<file path="src/rtl/dr_store_port_pkg.sv">
// Shared definitions for the DR store port and its companion register/control blocks.
`timescale 1ns/1ps
package dr_store_port_pkg;

  // Default widths shared with the DR and control blocks
  localparam int DATA_W_DEF = 16;
  localparam int ADDR_W_DEF = 12;

  // Write-side handshake states
  typedef enum logic {
    IDLE = 1'b0,
    WR   = 1'b1
  } portStateT;

  // One buffered store at default widths; address sits above data
  typedef struct packed {
    logic [ADDR_W_DEF-1:0] addr;
    logic [DATA_W_DEF-1:0] data;
  } storeEntryT;

endpackage

</file>
<file path="src/rtl/dr_store_port_store_fifo.sv">
// Small circular buffer holding pending {addr, data} stores.
// A pop in the same cycle never frees a slot for a push made while full.
`timescale 1ns/1ps
module store_fifo
  import dr_store_port_pkg::*;
#(
  parameter int DEPTH   = 2,
  parameter int ENTRY_W = ADDR_W_DEF + DATA_W_DEF
) (
  input  logic                       CLK,
  input  logic                       CLR_N,
  input  logic                       push,
  input  logic                       pop,
  input  logic [ENTRY_W-1:0]         wrData,
  output logic [ENTRY_W-1:0]         rdData,
  output logic                       full,
  output logic                       empty,
  output logic [$clog2(DEPTH):0]     count
);

  localparam int PTR_W = $clog2(DEPTH);
  localparam int CNT_W = PTR_W + 1;

  logic [PTR_W-1:0]   wrPtrReg;
  logic [PTR_W-1:0]   rdPtrReg;
  logic [CNT_W-1:0]   countReg;
  logic [ENTRY_W-1:0] slotView [DEPTH];
  logic               doPush;
  logic               doPop;

  assign full   = (countReg == CNT_W'(DEPTH));
  assign empty  = (countReg == '0);
  assign count  = countReg;
  assign doPush = push && !full;
  assign doPop  = pop && !empty;
  assign rdData = slotView[rdPtrReg];

  genvar gi;
  generate
    for (gi = 0; gi < DEPTH; gi++) begin : gSlot
      logic [ENTRY_W-1:0] slotReg;

      // Capture the pushed word when the write pointer selects this slot
      always_ff @(posedge CLK or negedge CLR_N) begin
        if (!CLR_N) begin
          slotReg <= '0;
        end else if (doPush && (wrPtrReg == PTR_W'(gi))) begin
          slotReg <= wrData;
        end
      end

      assign slotView[gi] = slotReg;
    end
  endgenerate

  // Advance pointers (wrapping modulo DEPTH) and track occupancy
  always_ff @(posedge CLK or negedge CLR_N) begin
    if (!CLR_N) begin
      wrPtrReg <= '0;
      rdPtrReg <= '0;
      countReg <= '0;
    end else begin
      if (doPush) wrPtrReg <= wrPtrReg + PTR_W'(1);
      if (doPop)  rdPtrReg <= rdPtrReg + PTR_W'(1);
      countReg <= countReg + {{(CNT_W-1){1'b0}}, doPush} - {{(CNT_W-1){1'b0}}, doPop};
    end
  end

endmodule

</file>
<file path="src/rtl/dr_store_port.sv">
// DR store port: buffers store strobes and issues each as a WE/ACK memory write
// with a bounded wait. Unacknowledged writes are discarded and flagged in ERR.
`timescale 1ns/1ps
module dr_store_port
  import dr_store_port_pkg::*;
#(
  parameter int DATA_W  = DATA_W_DEF,
  parameter int ADDR_W  = ADDR_W_DEF,
  parameter int DEPTH   = 2,
  parameter int TIMEOUT = 15
) (
  input  logic              CLK,
  input  logic              CLR_N,
  input  logic              ST,
  input  logic [ADDR_W-1:0] inAR,
  input  logic [DATA_W-1:0] inDR,
  input  logic              ERR_CLR,
  output logic              BUSY,
  output logic              EMPTY,
  output logic              M_WE,
  output logic [ADDR_W-1:0] M_ADDR,
  output logic [DATA_W-1:0] M_DATA,
  input  logic              M_ACK,
  output logic              ERR,
  output logic              OVF
);

  localparam int ENTRY_W = ADDR_W + DATA_W;
  localparam int CNT_W   = $clog2(DEPTH) + 1;
  localparam int WAIT_W  = $clog2(TIMEOUT + 1);

  portStateT          stateReg;
  logic [WAIT_W-1:0]  waitCntReg;
  logic [ENTRY_W-1:0] headEntry;
  logic [CNT_W-1:0]   fifoCount;
  logic               fifoFull;
  logic               fifoEmpty;
  logic               waitDone;
  logic               ackPop;
  logic               timeoutPop;
  logic               fifoPop;
  logic               dropStore;

  // Last permitted wait cycle: give up on the edge that ends it unless ACK arrives
  assign waitDone   = (waitCntReg == WAIT_W'(TIMEOUT - 1));
  assign ackPop     = (stateReg == WR) && M_ACK;
  assign timeoutPop = (stateReg == WR) && !M_ACK && waitDone;
  assign fifoPop    = (ackPop || timeoutPop) && (fifoCount != '0);
  assign dropStore  = ST && fifoFull;

  assign BUSY  = fifoFull;
  assign EMPTY = fifoEmpty && (stateReg == IDLE);

  store_fifo #(
    .DEPTH   (DEPTH),
    .ENTRY_W (ENTRY_W)
  ) fifo (
    .CLK    (CLK),
    .CLR_N  (CLR_N),
    .push   (ST),
    .pop    (fifoPop),
    .wrData ({inAR, inDR}),
    .rdData (headEntry),
    .full   (fifoFull),
    .empty  (fifoEmpty),
    .count  (fifoCount)
  );

  // Write handshake: load the head in IDLE, hold WE until ACK or the wait expires
  always_ff @(posedge CLK or negedge CLR_N) begin
    if (!CLR_N) begin
      stateReg   <= IDLE;
      waitCntReg <= '0;
      M_WE       <= 1'b0;
      M_ADDR     <= '0;
      M_DATA     <= '0;
    end else begin
      case (stateReg)
        IDLE: begin
          if (!fifoEmpty) begin
            M_ADDR     <= headEntry[DATA_W +: ADDR_W];
            M_DATA     <= headEntry[DATA_W-1:0];
            waitCntReg <= '0;
            M_WE       <= 1'b1;
            stateReg   <= WR;
          end
        end
        WR: begin
          if (M_ACK || waitDone) begin
            M_WE     <= 1'b0;
            stateReg <= IDLE;
          end else begin
            waitCntReg <= waitCntReg + WAIT_W'(1);
          end
        end
        default: stateReg <= IDLE;
      endcase
    end
  end

  // Sticky error flags; a new event on the same edge beats ERR_CLR
  always_ff @(posedge CLK or negedge CLR_N) begin
    if (!CLR_N) begin
      ERR <= 1'b0;
      OVF <= 1'b0;
    end else begin
      if (timeoutPop)   ERR <= 1'b1;
      else if (ERR_CLR) ERR <= 1'b0;
      if (dropStore)    OVF <= 1'b1;
      else if (ERR_CLR) OVF <= 1'b0;
    end
  end

endmodule

</file>
<file path="config.mk">
export PLATFORM = asap7
export DESIGN_NAME = dr_store_port
export DESIGN_NICKNAME = d
export VERILOG_FILES = /design/src/rtl/dr_store_port_pkg.sv /design/src/rtl/dr_store_port_store_fifo.sv /design/src/rtl/dr_store_port.sv
export SDC_FILE = /design/constraint.sdc
export NUM_CORES = 1
export LEC_CHECK = 0
export ABC_CLOCK_PERIOD_IN_PS = 383
export BUFFER_PORTS_ARGS = -buffer_cell BUFx2_ASAP7_75t_R
export CAP_MARGIN = 30
export CORE_MARGIN = 1.2
export CORE_UTILIZATION = 30
export CORNER = TC
export CTS_CLUSTER_SIZE = 20
export DETAILED_ROUTE_END_ITERATION = 16
export PLACE_DENSITY = 0.54
export SETUP_SLACK_MARGIN = 20.0
export SLEW_MARGIN = 20
export SYNTH_ARGS = -nofsm -noshare
export SYNTH_HDL_FRONTEND = slang
export SYNTH_HIERARCHICAL = 1
export SYNTH_MINIMUM_KEEP_SIZE = 0
export SYNTH_SLANG_ARGS = --single-unit
export TNS_END_PERCENT = 30
</file>
<file path="constraint.sdc">
# times in ps, capacitances in fF
create_clock -name CLK -period 383 [get_ports CLK]
set_input_delay 114.9 -clock CLK [delete_from_list [all_inputs] [get_ports CLK]]
set_output_delay 114.9 -clock CLK [all_outputs]
set_load 0.5 [all_outputs]
</file>
==> metrics, run 1 <==
min cycle time layout=341 ps; Sequential Power Share=38.2%; CTS tree=done; Reg2Reg Depth=4; Synth Flop Type=DFFASRHQNx1; final hold vios=0; port bufs=between 60 and 70; overall power=0.00155 W; Mapped Cells=462; synthesized flop and latch total=96; CTS Buffer Depth=2; Hold-fix buffers, CTS=0; Finish-stage setup viols=0; Worst Path Required=268 ps; PD cells=slightly below 20000 mW/mm2; Clock transition at path regs=27 ps; RePlAce Congestion=0.530; First DRT Iteration DRCs=76; post-synthesis xor/xnor area fraction=less than 1%; Die Width=17.5 um; clk sink count=96; Die ar.=305 um2; Seq/Total Area, Yosys=53.4%; wire per inst=1.83 um; Synth-to-Final Area Change=18.5%; via/cell ratio=6.05; CP endpoint kind=output pin; Compound-Gate Fraction of Synth Area=between 15 and 20%; Total Neg Setup Slack=0 ps; Root Buffer Master=BUFx4; Post-Syn Area=about 68 um2; fin area=80.7 um2; Net Sw Frac=34.9%; Setup Fix Bufs, Post-CTS=0; Max VDD drop=3750 uV; Avg Inst Size Synth=roughly 0.15 um2; Yosys Warn Count=33; chip height=between 15 and 20 um; Initial Utilization=30.5%; final max-slew violation count=0; area of the multi-input gates=25.5 um2; status=complete, no violations; core area=223 um2; All-Layer GR Usage=under 10%; global-route wire length before repair=about 2100 um; antenna cells=0; # fillers=1116; DRC=0; Resized Gates After CTS=0; total area of sequential cells=36.4 um2; Area after DPL=78.2 um2; row count=55; Leak=49.4 nW; Worst-Margin Slew=132 ps; post-DP HPWL=900 um; largest family of logic cells by synthesized area=compound AO/OA/AOI/OAI gates; max-cap violations=0; nets=650; clock network latency to the later pin of the worst-skew pair=66 ps; IO Pins=66; drt pass-1 iters=4; Slew headroom=58.7%; clock group share of total power=13.2%; Synth async-reset ratio=100%; distinct cell type count of the synthesized netlist=32; Max Clk Rate=approximately 2.9 GHz; Num CTS Buffers=9; drt total wl=~1300 um; Logic pwr share=48.6%; worst setup path class=register to output pin; post-synthesis simple-gate area fraction=17.0%; Crit path arrival time=226 ps; largest net degree at the start of global routing=66; Net Switching=0.000542 W; CTS H-tree lvls=3; total grt overflow=0; ratio of cells with drive above 1 in the final layout=31.5%; final worst-path cycle share=89.0%; vias in the first global route=4091; DRT antenna net count=0; RSZ-0062 raised after global routing=no; type of the worst min-delay path=primary input to async pin; total number of vias=approximately 4400; Crit Path Max Fanout=6; startpoint types=register; internal power=~0.001 W; Adder-Cell Fraction of Synth Area=0%; Worst Skew=approximately 4.7 ps
[cell usage in the layout (no fill, tap or decap), types with 4 or more instances in the layout]
master        n
BUFx2        64
NAND2x1      56
AO21x2       22
OA211x2       4
INVx1        67
BUFx3         9
BUFx8         5
AND2x2        6
TIEHIx1      96
AND3x1       28
DFFASRHQNx1  96
AO21x1       40
NOR2x1       31
BUFx4         9
OA21x2       58
[worst max-delay path, cell delays in order (launching register included)]
cell and delay (ps):
DFFASRHQNx1 79, AND2x2 40, AND2x2 23, BUFx2 18
[flip-flops by register name, summed over array words and instances, names as in the netlist]
register            cells
M_ADDR                 12
OVF                     1
stateReg                1
fifo/gSlot.slotReg     56
fifo/count              2
fifo/rdPtrReg           1
M_WE                    1
fifo/wrPtrReg           1
waitCntReg              4
M_DATA                 16
ERR                     1
[cell families after synthesis]
family	Yosys count
AOI/OAI and AO/OA	133
and+or+nand+nor	131
DFF	96
buffers and inverters	97
xor gates and xnor gates	3
other	2
[synthesized netlist by cell type, drive strengths merged, types with 2 or more instances]
cell | n | area, um2
OA21 | 58 | 5.92
XOR2 | 2 | 0.321
AND3 | 28 | 2.45
OR3 | 3 | 0.262
NAND2 | 57 | 5.04
AND2 | 6 | 0.525
AO21 | 62 | 5.74
OR2 | 3 | 0.262
OA211 | 4 | 0.467
OR4 | 3 | 0.321
NOR2 | 31 | 2.71
OAI21 | 3 | 0.350
INV | 70 | 3.13
TIEHI | 2 | 0.0875
DFFASRHQN | 96 | 36.4
AO221 | 2 | 0.306
BUF | 27 | 3.02
[power groups by stage]
stage | Sequential (W) | Clock [W] | Combinational [W]
6_report | 0.000594 | 0.000205 | 0.000755
5_1_grt | 0.000603 | 0.000218 | 0.000803
4_1_cts | 0.000598 | 0.000209 | 0.000755
3_5_place_dp | 0.000607 | 0 | 0.000752
3_3_place_gp | 0.000607 | 0 | 0.000749
2_1_floorplan | 0.000598 | 0 | 0.000660
[metal layers]
metal	track usage [%]	routed length, um
M7	0	0
M6	0	0
M5	2.00	46
M4	1.44	81
M3	10.6	634
M2	12.7	575
[layout make-up]
type | instances | area share (%)
clock buffers | 16 | 2.73
inverters | 70 | 3.88
multi-input cells | 267 | 31.6
flip-flops and latches | 96 | 45.1
well taps | 110 | 3.97
tie cells | 96 | 5.20
repair buffers | 77 | 7.55
[per-stage QoR]
step,hold WS [ps],setup slack [ps],util [%],instances
floorplan,54.7,127,-,556
global placement,56.8,77.3,35.1,713
detailed placement,57.8,74.1,35.1,713
CTS,51.8,21.9,36.1,729
global route,50.4,31.9,36.2,732
finish,53.4,42.3,36.2,732
[path summary, 6_finish.rpt]
path	slack [ps]	endpoint	startpoint
max	42	EMPTY	fifo/count[1]
min	53	fifo/count[0]	CLR_N
max reg2reg	99	M_DATA[2]	fifo/count[1]
min reg2reg	57	ERR	ERR
max in group asynchronous	217	M_DATA[14]	CLR_N
min in group CLK	56	ERR	ERR_CLR
No activity file was read; power rests on OpenSTA's default activity.
==> run 2, diff against run 1 <==
--- a/config.mk
+++ b/config.mk
@@ -13,7 +13,7 @@
 export CORNER = TC
 export CTS_CLUSTER_SIZE = 20
 export DETAILED_ROUTE_END_ITERATION = 16
-export PLACE_DENSITY = 0.54
+export PLACE_DENSITY = 0.45
 export SETUP_SLACK_MARGIN = 20.0
 export SLEW_MARGIN = 20
 export SYNTH_ARGS = -nofsm -noshare
==> run 2 against run 1 <==
  * Routed wire length grew 4.9%
  * Die area stayed put
  * Worst hold slack gained 1.4 ps
  * Highest routed layer unchanged
==> metrics, run 2 (synthesis results as in run 1) <==
status=complete, no violations; largest net degree at the start of global routing=51; Finish-stage setup viols=0; nets=648; most frequent cells in the layout=DFFASRHQNx1 (96), TIEHIx1 (96), INVx1 (67); Post-Place Cells=between 700 and 800; Die ar.=about 310 um2; All-Layer GR Usage=between 5 and 6%; M4 WL post-DR=84 um; overall power=about 0.0015 W; max reg flops=56; GRT M4 Usage=under 10%; GR Util M2=13.5%; chip height=17.5 um; final worst-path cycle share=90.6%; startpoint types=register; min cycle time layout=347 ps; Max VDD drop=around 3400 uV; # fillers=1108; register name with the most flops=fifo/gSlot.slotReg; M3 global-route usage=11.5%; Hold-fix buffers, CTS=0; clk sink count=96; Clock transition at path regs=about 29 ps; Total Neg Setup Slack=0 ps; M2 wire length=about 600 um; Resized Gates After CTS=0; Max Clk Rate=between 2 and 3 GHz; Setup Fix Bufs, Post-CTS=1; Crit Path Max Fanout=6; Worst Skew=~4.4 ps; final core occ=35.9%; Crit path arrival time=232 ps; final hold vios=0; global-route wire length before repair=2240 um; Initial Utilization=30.5%; PD cells=roughly 19000 mW/mm2; DRC=0; Num CTS Buffers=9; ratio of cells with drive above 1 in the final layout=a little under a third; worst setup path class=register to output pin; antenna cells=0; drt total wl=~1400 um; via/cell ratio=6.11; type of the worst min-delay path=primary input to async pin; RePlAce Congestion=roughly 0.51; Worst Path Required=268 ps; Synth-to-Final Area Change=17.4%; final max-slew violation count=0; clock network latency to the later pin of the worst-skew pair=66 ps; CTS tree=done; core area=223 um2; Slew headroom=59.4%; total grt overflow=0; Largest regs=fifo/gSlot.slotReg x56, M_DATA x16, M_ADDR x12; Finished Layout Cells=730; max-cap violations=0; row count=55; CTS H-tree lvls=3; vias in the first global route=around 4200; M3 WL post-DR=670 um; total number of vias=4460; CP endpoint kind=output pin; Die Width=17.5 um; port bufs=65; post-DP HPWL=925 um; GRT busiest layer=M2; DRT antenna net count=0; RSZ-0062 raised after global routing=no; Worst-Margin Slew=around 130 ps; First DRT Iteration DRCs=73; Leak=around 48 nW; wire per inst=1.92 um; Root Buffer Master=BUFx4; IO Pins=66; Hold WS=54.7 ps; CTS Buffer Depth=2; drt pass-1 iters=2
## run 2: changes by cell type in the layout (fill, tap and decap cells not counted)
cell	change
INVx6	+1
INVx4	+1
BUFx3	-3
BUFx8	-4
INVx3	+3
INVx5	+1
BUFx6f	+2
BUFx10	-3
## run 2: worst paths after layout
kind	from	endpoint	slack (ps)	depth (start not counted)
max	fifo/count[1]	EMPTY	36	3
min	CLR_N	fifo/count[1]	55	1
max reg2reg	fifo/count[1]	M_WE	101	5
min reg2reg	ERR	ERR	56	1
max in group asynchronous	CLR_N	M_DATA[5]	232	2
min in group CLK	ERR_CLR	ERR	55	2
## run 2: power breakdown
group / leakage, nW / internal [W] / switching, W
logic: 29.3 / 0.000396 / 0.000356
clock network: 1.93 / 0.0000594 / 0.000107
registers: 16.9 / 0.000503 / 0.0000897
## run 2: final cells by class
type	instances	area, um2	area share, %
Timing Repair Buffer	75	5.92	7.40
Clock buffer	10	1.09	1.37
Clock inverter	6	0.525	0.657
Tap cell	110	3.21	4.01
Sequential cell	96	36.4	45.5
Inverter	70	3.13	3.92
Tie cell	96	4.20	5.25
Multi-Input combinational cell	267	25.5	31.9
## run 2: stage by stage
stage | area, um2 | setup slack (ps)
finish | 79.9 | 35.9
global route | 79.9 | 25.5
CTS | 79.9 | 31.8
detailed placement | 78.2 | 75.8
global placement | 78.2 | 80.9
floorplan | 72.2 | 127
## run 2: critical path, cell delays in order (launching register included)
cell	delay, ps
DFFASRHQNx1	79
AND2x2	42
AND2x2	25
BUFx2	18
## run 2: routing by layer
layer	vias to the layer above	share of wire (%)
M7	-	0
M6	0	0
M5	0	3.2
M4	47	6.0
M3	173	48
M2	2559	43
M1	1681	-
